[config.mk]
export PLATFORM = ihp-sg13g2
export DESIGN_NAME = vga_capture_flat
export DESIGN_NICKNAME = d
export VERILOG_FILES = /design/src/rtl/vga_capture_pkg.sv /design/src/rtl/vga_capture_if.sv /design/src/rtl/vga_capture_sync_edge_det.sv /design/src/rtl/vga_capture.sv /design/src/flat_wrapper.sv
export SDC_FILE = /design/constraint.sdc
export NUM_CORES = 1
export LEC_CHECK = 0
export BUFFER_PORTS_ARGS = -buffer_cell sg13g2_buf_4
export CORE_MARGIN = 18
export CORE_UTILIZATION = 47
export CTS_CLUSTER_SIZE = 6
export DETAILED_ROUTE_END_ITERATION = 12
export PLACE_DENSITY = 0.71
export SYNTH_ARGS = -nofsm -noshare
export SYNTH_HDL_FRONTEND = slang
export SYNTH_SLANG_ARGS = --single-unit
[constraint.sdc]
create_clock -name i_clk -period 2 [get_ports i_clk]
set_clock_uncertainty 0.15 [all_clocks]
set_input_delay 0.1 -clock i_clk [delete_from_list [all_inputs] [get_ports i_clk]]
set_output_delay 0.1 -clock i_clk [all_outputs]
set_load 0.005 [all_outputs]
[src/rtl/vga_capture_pkg.sv]
// Shared definitions for the VGA capture receiver: 640x480 timing defaults,
// VRAM bus widths and the capture FSM state encoding.
package vga_capture_pkg;

   localparam int   DEF_H_ACTIVE = 640;
   localparam int   DEF_V_ACTIVE = 480;
   localparam int   DEF_H_BP     = 48;
   localparam int   DEF_V_BP     = 33;
   localparam logic DEF_SYNC_ACT = 1'b0;

   localparam int ADDR_W = 19;
   localparam int DATA_W = 12;
   localparam int CNT_W  = 10;

   typedef enum logic [2:0] {
      ST_IDLE    = 3'd0,
      ST_WAIT_VS = 3'd1,
      ST_WAIT_HS = 3'd2,
      ST_HBP     = 3'd3,
      ST_ACTIVE  = 3'd4
   } cap_state_t;

endpackage

[src/rtl/vga_capture_if.sv]
// VRAM port-A write bus driven by the capture block toward the VRAM-select mux.
interface vga_capture_if;
   import vga_capture_pkg::*;

   logic              we;
   logic [ADDR_W-1:0] waddr;
   logic [DATA_W-1:0] wdata;

   modport master (output we, output waddr, output wdata);
   modport slave  (input  we, input  waddr, input  wdata);

endinterface

[src/rtl/vga_capture_sync_edge_det.sv]
// Sync history register with leading/trailing edge pulses; the pulses are
// combinational against the history so the edge sample itself is flagged.
module sync_edge_det #(
   parameter logic SYNC_ACT = 1'b0
) (
   input  logic i_clk,
   input  logic i_rst,
   input  logic i_ce,
   input  logic i_sync,
   output logic o_lead,
   output logic o_trail
);

   logic r_q;

   always_ff @(posedge i_clk) begin
      if (i_rst) begin
         r_q <= ~SYNC_ACT;
      end else if (i_ce) begin
         r_q <= i_sync;
      end
   end

   assign o_lead  = i_ce && (i_sync == SYNC_ACT) && (r_q != SYNC_ACT);
   assign o_trail = i_ce && (i_sync != SYNC_ACT) && (r_q == SYNC_ACT);

endmodule

[src/rtl/vga_capture.sv]
// Single-frame VGA capture: finds the active window from sync edges and
// writes it linearly into VRAM port A.
//
// state      | meaning
// -----------+-------------------------------------------------------------
// ST_IDLE    | no capture; with busy still set, issues frame_done and clears
// ST_WAIT_VS | armed, waiting for vsync trailing edge
// ST_WAIT_HS | counting lines, waiting for hsync trailing edge
// ST_HBP     | inside horizontal back porch of a captured line
// ST_ACTIVE  | writing active pixels of the current line
module vga_capture
   import vga_capture_pkg::*;
#(
   parameter int   H_ACTIVE = DEF_H_ACTIVE,
   parameter int   V_ACTIVE = DEF_V_ACTIVE,
   parameter int   H_BP     = DEF_H_BP,
   parameter int   V_BP     = DEF_V_BP,
   parameter logic SYNC_ACT = DEF_SYNC_ACT
) (
   input  logic              i_clk,
   input  logic              i_rst,
   input  logic              i_pix_ce,
   input  logic              i_hsync,
   input  logic              i_vsync,
   input  logic [DATA_W-1:0] i_rgb,
   input  logic              i_cap_start,
   input  logic              i_cap_abort,
   output logic              o_busy,
   output logic              o_frame_done,
   output logic              o_frame_err,
   vga_capture_if.master     vram
);

   localparam logic [CNT_W-1:0]  PIX_LAST   = CNT_W'(H_ACTIVE - 1);
   localparam logic [CNT_W-1:0]  HBP_LAST   = CNT_W'(H_BP - 1);
   localparam logic [CNT_W-1:0]  LINE_FIRST = CNT_W'(V_BP);
   localparam logic [CNT_W-1:0]  LINE_END   = CNT_W'(V_BP + V_ACTIVE);
   localparam logic [ADDR_W-1:0] ADDR_LAST  = ADDR_W'(H_ACTIVE * V_ACTIVE - 1);
   // A one-pixel back porch means the sample after the edge is already active.
   localparam bit                HBP_SKIP   = (H_BP == 1);

   cap_state_t        r_state;
   logic [CNT_W-1:0]  r_pix;
   logic [CNT_W-1:0]  r_line;
   logic [ADDR_W-1:0] r_wcnt;
   logic [ADDR_W-1:0] r_waddr;
   logic [DATA_W-1:0] r_wdata;
   logic              r_we;
   logic              r_busy;
   logic              r_done;
   logic              r_err;

   logic w_hs_trail;
   logic w_hs_lead_unused;
   logic w_vs_trail;
   logic w_vs_lead;
   logic w_err;

   sync_edge_det #(.SYNC_ACT(SYNC_ACT)) u_hs_edge (
      .i_clk   (i_clk),
      .i_rst   (i_rst),
      .i_ce    (i_pix_ce),
      .i_sync  (i_hsync),
      .o_lead  (w_hs_lead_unused),
      .o_trail (w_hs_trail)
   );

   sync_edge_det #(.SYNC_ACT(SYNC_ACT)) u_vs_edge (
      .i_clk   (i_clk),
      .i_rst   (i_rst),
      .i_ce    (i_pix_ce),
      .i_sync  (i_vsync),
      .o_lead  (w_vs_lead),
      .o_trail (w_vs_trail)
   );

   // Short line (early hsync) or short frame (early vsync) aborts the capture.
   assign w_err = (((r_state == ST_HBP) || (r_state == ST_ACTIVE)) && w_hs_trail)
               || (((r_state == ST_WAIT_HS) || (r_state == ST_HBP) || (r_state == ST_ACTIVE))
                   && w_vs_lead);

   always_ff @(posedge i_clk) begin
      if (i_rst) begin
         r_state <= ST_IDLE;
         r_pix   <= '0;
         r_line  <= '0;
         r_wcnt  <= '0;
         r_waddr <= '0;
         r_wdata <= '0;
         r_we    <= 1'b0;
         r_busy  <= 1'b0;
         r_done  <= 1'b0;
         r_err   <= 1'b0;
      end else begin
         r_we   <= 1'b0;
         r_done <= 1'b0;
         if (i_cap_abort) begin
            r_state <= ST_IDLE;
            r_busy  <= 1'b0;
         end else if (w_err) begin
            r_state <= ST_IDLE;
            r_busy  <= 1'b0;
            r_err   <= 1'b1;
         end else begin
            unique case (r_state)
               ST_IDLE: begin
                  if (r_busy) begin
                     r_busy <= 1'b0;
                     r_done <= 1'b1;
                  end else if (i_cap_start) begin
                     r_state <= ST_WAIT_VS;
                     r_busy  <= 1'b1;
                     r_err   <= 1'b0;
                     r_wcnt  <= '0;
                     r_waddr <= '0;
                     r_line  <= '0;
                  end
               end
               ST_WAIT_VS: begin
                  if (w_vs_trail) begin
                     r_state <= ST_WAIT_HS;
                     r_line  <= '0;
                  end
               end
               ST_WAIT_HS: begin
                  if (w_hs_trail) begin
                     if ((r_line >= LINE_FIRST) && (r_line < LINE_END)) begin
                        r_state <= HBP_SKIP ? ST_ACTIVE : ST_HBP;
                        r_pix   <= HBP_SKIP ? '0 : CNT_W'(1);
                     end else begin
                        r_line <= r_line + CNT_W'(1);
                     end
                  end
               end
               ST_HBP: begin
                  if (i_pix_ce) begin
                     if (r_pix == HBP_LAST) begin
                        r_state <= ST_ACTIVE;
                        r_pix   <= '0;
                     end else begin
                        r_pix <= r_pix + CNT_W'(1);
                     end
                  end
               end
               ST_ACTIVE: begin
                  if (i_pix_ce) begin
                     r_we    <= 1'b1;
                     r_wdata <= i_rgb;
                     r_waddr <= r_wcnt;
                     r_wcnt  <= r_wcnt + ADDR_W'(1);
                     if (r_wcnt == ADDR_LAST) begin
                        r_state <= ST_IDLE;
                     end else if (r_pix == PIX_LAST) begin
                        r_state <= ST_WAIT_HS;
                        r_line  <= r_line + CNT_W'(1);
                     end else begin
                        r_pix <= r_pix + CNT_W'(1);
                     end
                  end
               end
               default: r_state <= ST_IDLE;
            endcase
         end
      end
   end

   assign vram.we      = r_we;
   assign vram.waddr   = r_waddr;
   assign vram.wdata   = r_wdata;
   assign o_busy       = r_busy;
   assign o_frame_done = r_done;
   assign o_frame_err  = r_err;

endmodule

[src/flat_wrapper.sv]
// flat-port wrapper written by rule: the top's interface ports become plain ports
module vga_capture_flat import vga_capture_pkg::*;
#(
   parameter int   H_ACTIVE = DEF_H_ACTIVE,
   parameter int   V_ACTIVE = DEF_V_ACTIVE,
   parameter int   H_BP     = DEF_H_BP,
   parameter int   V_BP     = DEF_V_BP,
   parameter logic SYNC_ACT = DEF_SYNC_ACT
)
  (i_clk, i_rst, i_pix_ce, i_hsync, i_vsync, i_rgb, i_cap_start, i_cap_abort, o_busy, o_frame_done, o_frame_err, vram_we, vram_waddr, vram_wdata);
  vga_capture_if vram_i ();
  input  logic i_clk;
  input  logic i_rst;
  input  logic i_pix_ce;
  input  logic i_hsync;
  input  logic i_vsync;
  input  logic [DATA_W-1:0] i_rgb;
  input  logic i_cap_start;
  input  logic i_cap_abort;
  output logic o_busy;
  output logic o_frame_done;
  output logic o_frame_err;
  output wire logic [$bits(vram_i.we)-1:0] vram_we;
  output wire logic [$bits(vram_i.waddr)-1:0] vram_waddr;
  output wire logic [$bits(vram_i.wdata)-1:0] vram_wdata;
  assign vram_we = vram_i.we;
  assign vram_waddr = vram_i.waddr;
  assign vram_wdata = vram_i.wdata;
  vga_capture #(.H_ACTIVE(H_ACTIVE), .V_ACTIVE(V_ACTIVE), .H_BP(H_BP), .V_BP(V_BP), .SYNC_ACT(SYNC_ACT)) u_core (.i_clk(i_clk), .i_rst(i_rst), .i_pix_ce(i_pix_ce), .i_hsync(i_hsync), .i_vsync(i_vsync), .i_rgb(i_rgb), .i_cap_start(i_cap_start), .i_cap_abort(i_cap_abort), .o_busy(o_busy), .o_frame_done(o_frame_done), .o_frame_err(o_frame_err), .vram(vram_i));
endmodule
==> reports/qor.csv, run 1 <==
metric,value,unit
status,finished with violations,
violated checks,max-fanout violations,
number of diodes,0,
final setup TNS,0,ns
clock-pin slew on the worst setup and hold paths,0.03,ns
Hold Startpoint,u_core.vram.waddr[2],
clk sinks,79,
setup violators final,0,
Hold Path Stages,2,
dominant synthesized flop cell,dfrbpq_1,
starting density of the core,0.4792,
Netlist Area Pre-Place,0.008490,mm²
initial drt markers,202,
Yosys top cell area share,0.4559,
vias in the first global route,4330,
VDD IR max,7.562,mV
WP data arrival,1.93,ns
Final Critical Period,1.880,ns
drt drc,0,
Power Density,330.0,mW/mm²
Final Power,3415,µW
Crit Path Class,register to register,
crit path max fanout,8,
r2r setup slk,0.12,ns
sequential element share of the synthesized area,0.4559,
Max Freq,532.0,MHz
maximum root-to-sink buffer count,2,
Rel. slew slack,0.8385,
DR WL/cell,22.37,µm
RSZ-0062 raised after global routing,false,
Routed WL,16060,µm
router iterations before antenna repair,4,
crit share post-route,0.9398,
largest net degree at the start of global routing,17,
routability-driven placement congestion ratio,0.4418,
slew at the pin closest to its max-slew limit,0.4050,ns
dpl cell area,0.009567,mm²
Hold Crit Endpoint,u_core.vram.waddr[2],
final hold vios,0,
CTS tree,done,
Skew-Pair Late Insertion Delay,0.33,ns
initial antenna violation count,0,
max-slew violations,0,
Reg-to-Reg Start,u_core.r_state[0],
hpwl dp,12140,µm
io pins,54,
Final Instance Area,0.01035,mm²
Setup WS post-layout,0.1203,ns
static leakage,0.5139,µW
Worst Path Required,2.05,ns
register bit count reported by yosys,79,
die area,0.02904,mm²
CTS buffer count,17,
synthesized instance count,546,
Mean Syn Cell Area,15.55,µm²
post-route ant nets,0,
DIE HEIGHT,170.4,µm
# nets final,738,
Synth area leaders,"dfrbpq_1 (46%), nand3_1 (6.0%), a21oi_1 (5.2%), nand2_1 (5.0%), nor3_1 (3.6%)",
Worst R2R End,u_core.r_wcnt[6],
# port buffers,53,
warnings from Yosys,1,
Well Taps,0,
r2r worst-path depth,9,
"area leader, netlist",dfrbpq_1,
Post-CTS Setup Repair Bufs,0,
vias per cell,5.904,
first-pass GRT wire length,26520,µm
die width,170.4,µm
P&R area growth vs syn,21.86,%
Worst Hold Class,register to register,
H-tree level count,4,
max-fanout violation count,1,
Fill cells,978,
Setup crit end kind,register,
Total Routing Usage GR,0.07821,
"Distinct cells, synth",37,
Via Count,4239,
Core Region,0.01772,mm²
grt ovf,0,
Max-cap violations,0,
Worst setup SP type,register,
layout cell share with drive strength beyond 1,0.1267,
# rows,35,
"worst slack, placed",0.09864,ns
root buffer selected by CTS,buf_4,
==> cells by family (layout without fill, tap and decap cells) <==
| kind of cell | Yosys count | after routing | share of synthesized area |
|---|---|---|---|
| buffers and inverters | 69 | 163 | 0.08613 |
| AO/OA/AOI/OAI | 86 | 86 | 0.09659 |
| XOR/XNOR | 14 | 14 | 0.02394 |
| other | 1 | 79 | 0.0008549 |
| multiplexers | 6 | 6 | 0.01282 |
| AND/OR/NAND/NOR | 291 | 291 | 0.3238 |
| flip-flops | 79 | 79 | 0.4559 |
==> metrics by stage <==
step	utilization	instances	hold slack [ns]
detailed placement	0.5400	677	0.1232
floorplan	-	624	0.05572
finish	0.5839	718	0.1452
global placement	0.5400	677	0.1142
global route	0.5839	718	0.1328
CTS	0.5836	718	0.1378
==> routing by layer <==
layer	track usage	wire (µm)	up-vias
Metal4	0	411	0
Metal5	0	0	-
Metal2	0.2026	8908	1913
Metal3	0.1197	6742	91
Metal1	-	-	2235
==> registers in the layout, summed over array words and instances, names as in the netlist <==
name and flops:
u_core.o_frame_done 1, u_core.vram.we 1, u_core.r_line 10, u_core.r_wcnt 19
u_core.o_busy 1, u_core.u_hs_edge.r_q 1, u_core.vram.wdata 12, u_core.r_state 3
u_core.r_pix 10, u_core.u_vs_edge.r_q 1, u_core.vram.waddr 19, u_core.o_frame_err 1
==> layout by cell type, fill, tap and decap left out, types with 9 or more instances in the layout <==
cell type / synthesis / final
a21oi_1: 49 / 49
and4_1: 14 / 14
o21ai_1: 27 / 27
nor3_2: 9 / 9
buf_8: 12 / 16
nor3_1: 34 / 34
buf_4: 5 / 54
nor2_1: 36 / 36
nand2_1: 58 / 58
nand4_1: 25 / 25
inv_1: 16 / 17
and2_1: 20 / 20
dfrbpq_1: 79 / 79
buf_1: 21 / 50
xor2_1: 13 / 13
tiehi: 1 / 79
nand3_1: 56 / 56
dlygate4sd3_1: 0 / 23
==> how the worst max path moves through the flow <==
stage | from | endpoint | slack, ns | cells after the start
2_1_floorplan | u_core.r_state[0] | u_core.r_line[6] | 0.43 | 10
3_5_place_dp | u_core.r_state[0] | u_core.r_wcnt[5] | 0.1 | 9
6_report | u_core.r_state[0] | u_core.r_wcnt[6] | 0.12 | 9
4_1_cts | u_core.r_state[0] | u_core.r_wcnt[6] | 0.06 | 9
5_1_grt | u_core.r_state[0] | u_core.r_wcnt[6] | 0.02 | 9
3_3_place_gp | u_core.r_state[0] | u_core.r_wcnt[9] | 0.19 | 9
==> Yosys cell counts, types with 6 or more instances <==
| cell type | n |
|---|---|
| dfrbpq_1 | 79 |
| nand2_1 | 58 |
| nand3_1 | 56 |
| a21oi_1 | 49 |
| nor2_1 | 36 |
| nor3_1 | 34 |
| o21ai_1 | 27 |
| nand4_1 | 25 |
| buf_1 | 21 |
| and2_1 | 20 |
| inv_1 | 16 |
| buf_2 | 15 |
| and4_1 | 14 |
| xor2_1 | 13 |
| buf_8 | 12 |
| nor3_2 | 9 |
| and3_1 | 6 |
| mux2_1 | 6 |
| nor4_1 | 6 |
==> timing repair <==
| action | in CTS | in global routing |
|---|---|---|
| setup endpoints to repair | 0 | 14 |
| hold buffers | 23 | 0 |
| hold endpoints to repair | 23 | 0 |
| gates resized for setup | 0 | 3 |
==> critical path, stage by stage (launching register included) <==
cell	delay, ns
dfrbpq_1	0.27
or2_2	0.19
o21ai_1	0.10
a221oi_1	0.18
buf_1	0.18
buf_1	0.17
buf_2	0.16
nand4_1	0.15
xor2_1	0.14
nor2_1	0.07
==> cell type report <==
cell class	count	area (µm²)	share of cell area
clock buffers	17	391.9	0.03788
clock inverters	1	5.443	0.0005261
repair buffers	129	1535	0.1484
tie cells	79	573.4	0.05542
inverters	16	87.09	0.008418
multi-input cells	397	3883	0.3753
flip-flops and latches	79	3870	0.3741
==> where the power goes <==
group,switching [µW],internal (µW),total (µW)
combinational,154,93.7,247
clock,409,604,1010
sequential,8.11,2150,2150
total,571,2840,3410
Power figures use the tool's default switching activity.
==> run 2: changes to the inputs <==
- ABC_AREA: not set -> 1
- PLACE_DENSITY: 0.71 -> 0.72
==> run 2 against run 1 <==
The run still ends with max-fanout violations unresolved. Sequential power up 3%. Sequential share of layout area up 3.5 points. Clock-buffer cell count unchanged. Highest routed layer unchanged. Combinational power up 48%. First-iteration DRC count up 40%. Critical endpoint is now u_core.r_wcnt[14]. Die area down 11%. Maximum frequency up 0.64%. Via count down 15%. Worst hold slack better by 0.0021 ns. Largest power group unchanged. Flip-flop and latch count unchanged. Critical path depth up 3. Clock power about the same.
==> reports/qor.csv, run 2 <==
metric,value,unit,change
post-route ant nets,0,,unchanged
vias in the first global route,3536,,-18%
number of diodes,0,,unchanged
simple-gate share of the synthesized area,0.2495,,-0.07427
starting density of the core,0.4870,,+0.007809
drt drc,0,,unchanged
Metal3 usage,0.1053,,-0.01446
Reg-to-Reg Start,u_core.r_state[2],,
VDD IR max,7.181,mV,-5.0%
"Core Util, Final",0.6296,,+0.04566
most common cell in the synthesized netlist,dfrbpq_1,,
WP data arrival,1.92,ns,about the same
static leakage,0.3950,µW,-23%
xor and xnor fraction of the mapped netlist area,0.009911,,-0.01403
routability-driven placement congestion ratio,0.5132,,+16%
Synth top cells by count,"dfrbpq_1 (79), inv_1 (61), nor2_1 (61), nand2_1 (60), a21oi_1 (54)",,
DIE HEIGHT,160.8,µm,-5.6%
first-pass GRT wire length,22140,µm,-17%
r2r setup slk,0.13,ns,about the same
initial antenna violation count,0,,unchanged
Setup WS post-layout,0.1322,ns,+0.01188 ns
Yosys top cell area share,0.5285,,+0.07265
Routed WL,13520,µm,-16%
"commonest cells after routing, fill and taps aside","dfrbpq_1 (79), tiehi (79), inv_1 (62), nor2_1 (61), nand2_1 (60)",,
Skew-Pair Late Insertion Delay,0.33,ns,about the same
Max Freq,535.4,MHz,+0.64%
# port buffers,53,,unchanged
Mean Syn Cell Area,14.88,µm²,-4.3%
DR WL/cell,20.06,µm,-10%
# rows,32,,-8.6%
final hold vios,0,,unchanged
P&R area growth vs syn,29.29,%,
post-synthesis mux area share,0,,-0.01282
H-tree level count,4,,unchanged
"area leader, netlist",dfrbpq_1,,
GRT busiest layer,Metal2,,
"worst slack, placed",0.1623,ns,+0.06365 ns
Core Region,0.01504,mm²,-15%
Synth area leaders,"dfrbpq_1 (53%), a21oi_1 (6.7%), nor2_1 (6.0%), nand2_1 (5.9%), inv_1 (4.5%)",,
Fill cells,803,,-18%
combinational family with the most area after synthesis,simple AND/OR/NAND/NOR gates,,
initial drt markers,283,,+40%
Seq. cell area,0.003870,mm²,unchanged
Via Count,3613,,-15%
r2r worst-path depth,12,,+3
Power Density,378.6,mW/mm²,+15%
router iterations before antenna repair,5,,+1
synthesized instance count,492,,-9.9%
GR Util Metal4,0,,unchanged
Final Instance Area,0.009468,mm²,-8.5%
CTS buffer count,17,,unchanged
die width,160.8,µm,-5.6%
Netlist Area Pre-Place,0.007323,mm²,-14%
Post-CTS Resized,0,,unchanged
Multi-input gate area,0.002907,mm²,-25%
clock-pin slew on the worst setup and hold paths,0.03,ns,about the same
"Distinct cells, synth",29,,-22%
io pins,54,,unchanged
# nets final,694,,-6.0%
setup violators final,0,,unchanged
Setup crit end kind,register,,
maximum root-to-sink buffer count,2,,unchanged
Total Routing Usage GR,0.07308,,-0.005129
Crit Path Class,register to register,,
largest net degree at the start of global routing,17,,unchanged
CTS tree,done,,
crit share post-route,0.9339,,-0.005941
Worst setup SP type,register,,
max-fanout violation count,1,,unchanged
Worst R2R End,u_core.r_wcnt[14],,
crit path max fanout,8,,unchanged
max-slew violations,0,,unchanged
end point of the critical path,u_core.r_wcnt[14],,
layout cell share with drive strength beyond 1,0.1320,,+0.005307
root buffer selected by CTS,buf_4,,
hpwl dp,10540,µm,-13%
Compound-Gate Fraction of Synth Area,0.1375,,+0.04087
slew at the pin closest to its max-slew limit,0.2966,ns,-0.1083 ns
sequential element share of the synthesized area,0.5285,,+0.07265
violated checks,max-fanout violations,,
Worst Path Required,2.05,ns,about the same
Rel. slew slack,0.8817,,+0.04321
register bit count reported by yosys,79,,unchanged
Well Taps,0,,unchanged
Worst Hold Class,register to register,,
dpl cell area,0.008680,mm²,-9.3%
Metal2 usage,0.1984,,-0.004168
status,finished with violations,,
vias per cell,5.361,,-9.2%
Max-cap violations,0,,unchanged
dominant synthesized flop cell,dfrbpq_1,,
Final Critical Period,1.868,ns,-0.01188 ns
clk sinks,79,,unchanged
Setup crit start,u_core.r_state[2],,
die area,0.02586,mm²,-11%
grt ovf,0,,unchanged
warnings from Yosys,1,,unchanged
Hold Path Stages,2,,unchanged
[run 2: worst max-delay path, stage by stage, from the launching register on]
cell      delay, ns
dfrbpq_1       0.24
inv_4          0.07
nand3_1        0.11
nand2_2        0.11
nand2_2        0.05
nand3_1        0.18
buf_1          0.12
nor3_2         0.10
nand4_1        0.10
buf_2          0.11
nor3_2         0.14
nand3_1        0.14
a21oi_1        0.11
[run 2: how the worst min path moves through the flow]
stage,endpoint,startpoint
detailed placement,u_core.vram.wdata[11],i_rgb[11]
CTS,u_core.vram.wdata[11],i_rgb[11]
finish,u_core.r_line[8],u_core.r_line[8]
global route,u_core.vram.wdata[2],i_rgb[2]
global placement,u_core.vram.wdata[10],i_rgb[10]
floorplan,u_core.vram.wdata[0],i_rgb[0]
[run 2: repair_timing]
item / 4_1_cts / 5_1_grt
setup buffers: 0 / 4
setup endpoints to repair: 0 / 6
hold buffers: 22 / 0
endpoints found under the hold margin: 43 / 0
[run 2: metal layers]
layer	vias up	wire, µm
Metal3	68	5421
Metal4	0	241
Metal5	-	0
Metal2	1570	7859
Metal1	1975	-
[run 2: area by class of cell]
type	instances	area share
Clock buffer	17	0.04140
Clock inverter	1	0.0005749
Inverter	62	0.03622
Multi-Input combinational cell	328	0.3070
Sequential cell	79	0.4088
Tie cell	79	0.06056
Timing Repair Buffer	108	0.1455
[run 2: where the power goes]
part           switching [µW]  internal (µW)  total (µW)
Sequential               24.3           2200        2220
Combinational             227            139         366
Clock                     394            603         998
[run 2: metrics by stage]
| stage | power, µW | std cells | hold slack [ns] | setup TNS [ns] |
|---|---|---|---|---|
| after global routing | 3712 | 674 | 0.1432 | -0.01526 |
| final | 3584 | 674 | 0.1473 | 0 |
| after detailed placement | 2573 | 630 | 0.1156 | 0 |
| after CTS | 3603 | 670 | 0.1455 | 0 |
| after floorplan | 2469 | 570 | 0.04917 | 0 |
| after global placement | 2564 | 630 | 0.1140 | 0 |
[run 2: cells by family after synthesis]
family | after synthesis
AOI/OAI and AO/OA | 106
and+or+nand+nor | 217
xor gates and xnor gates | 5
other | 1
buffers and inverters | 84
DFF | 79
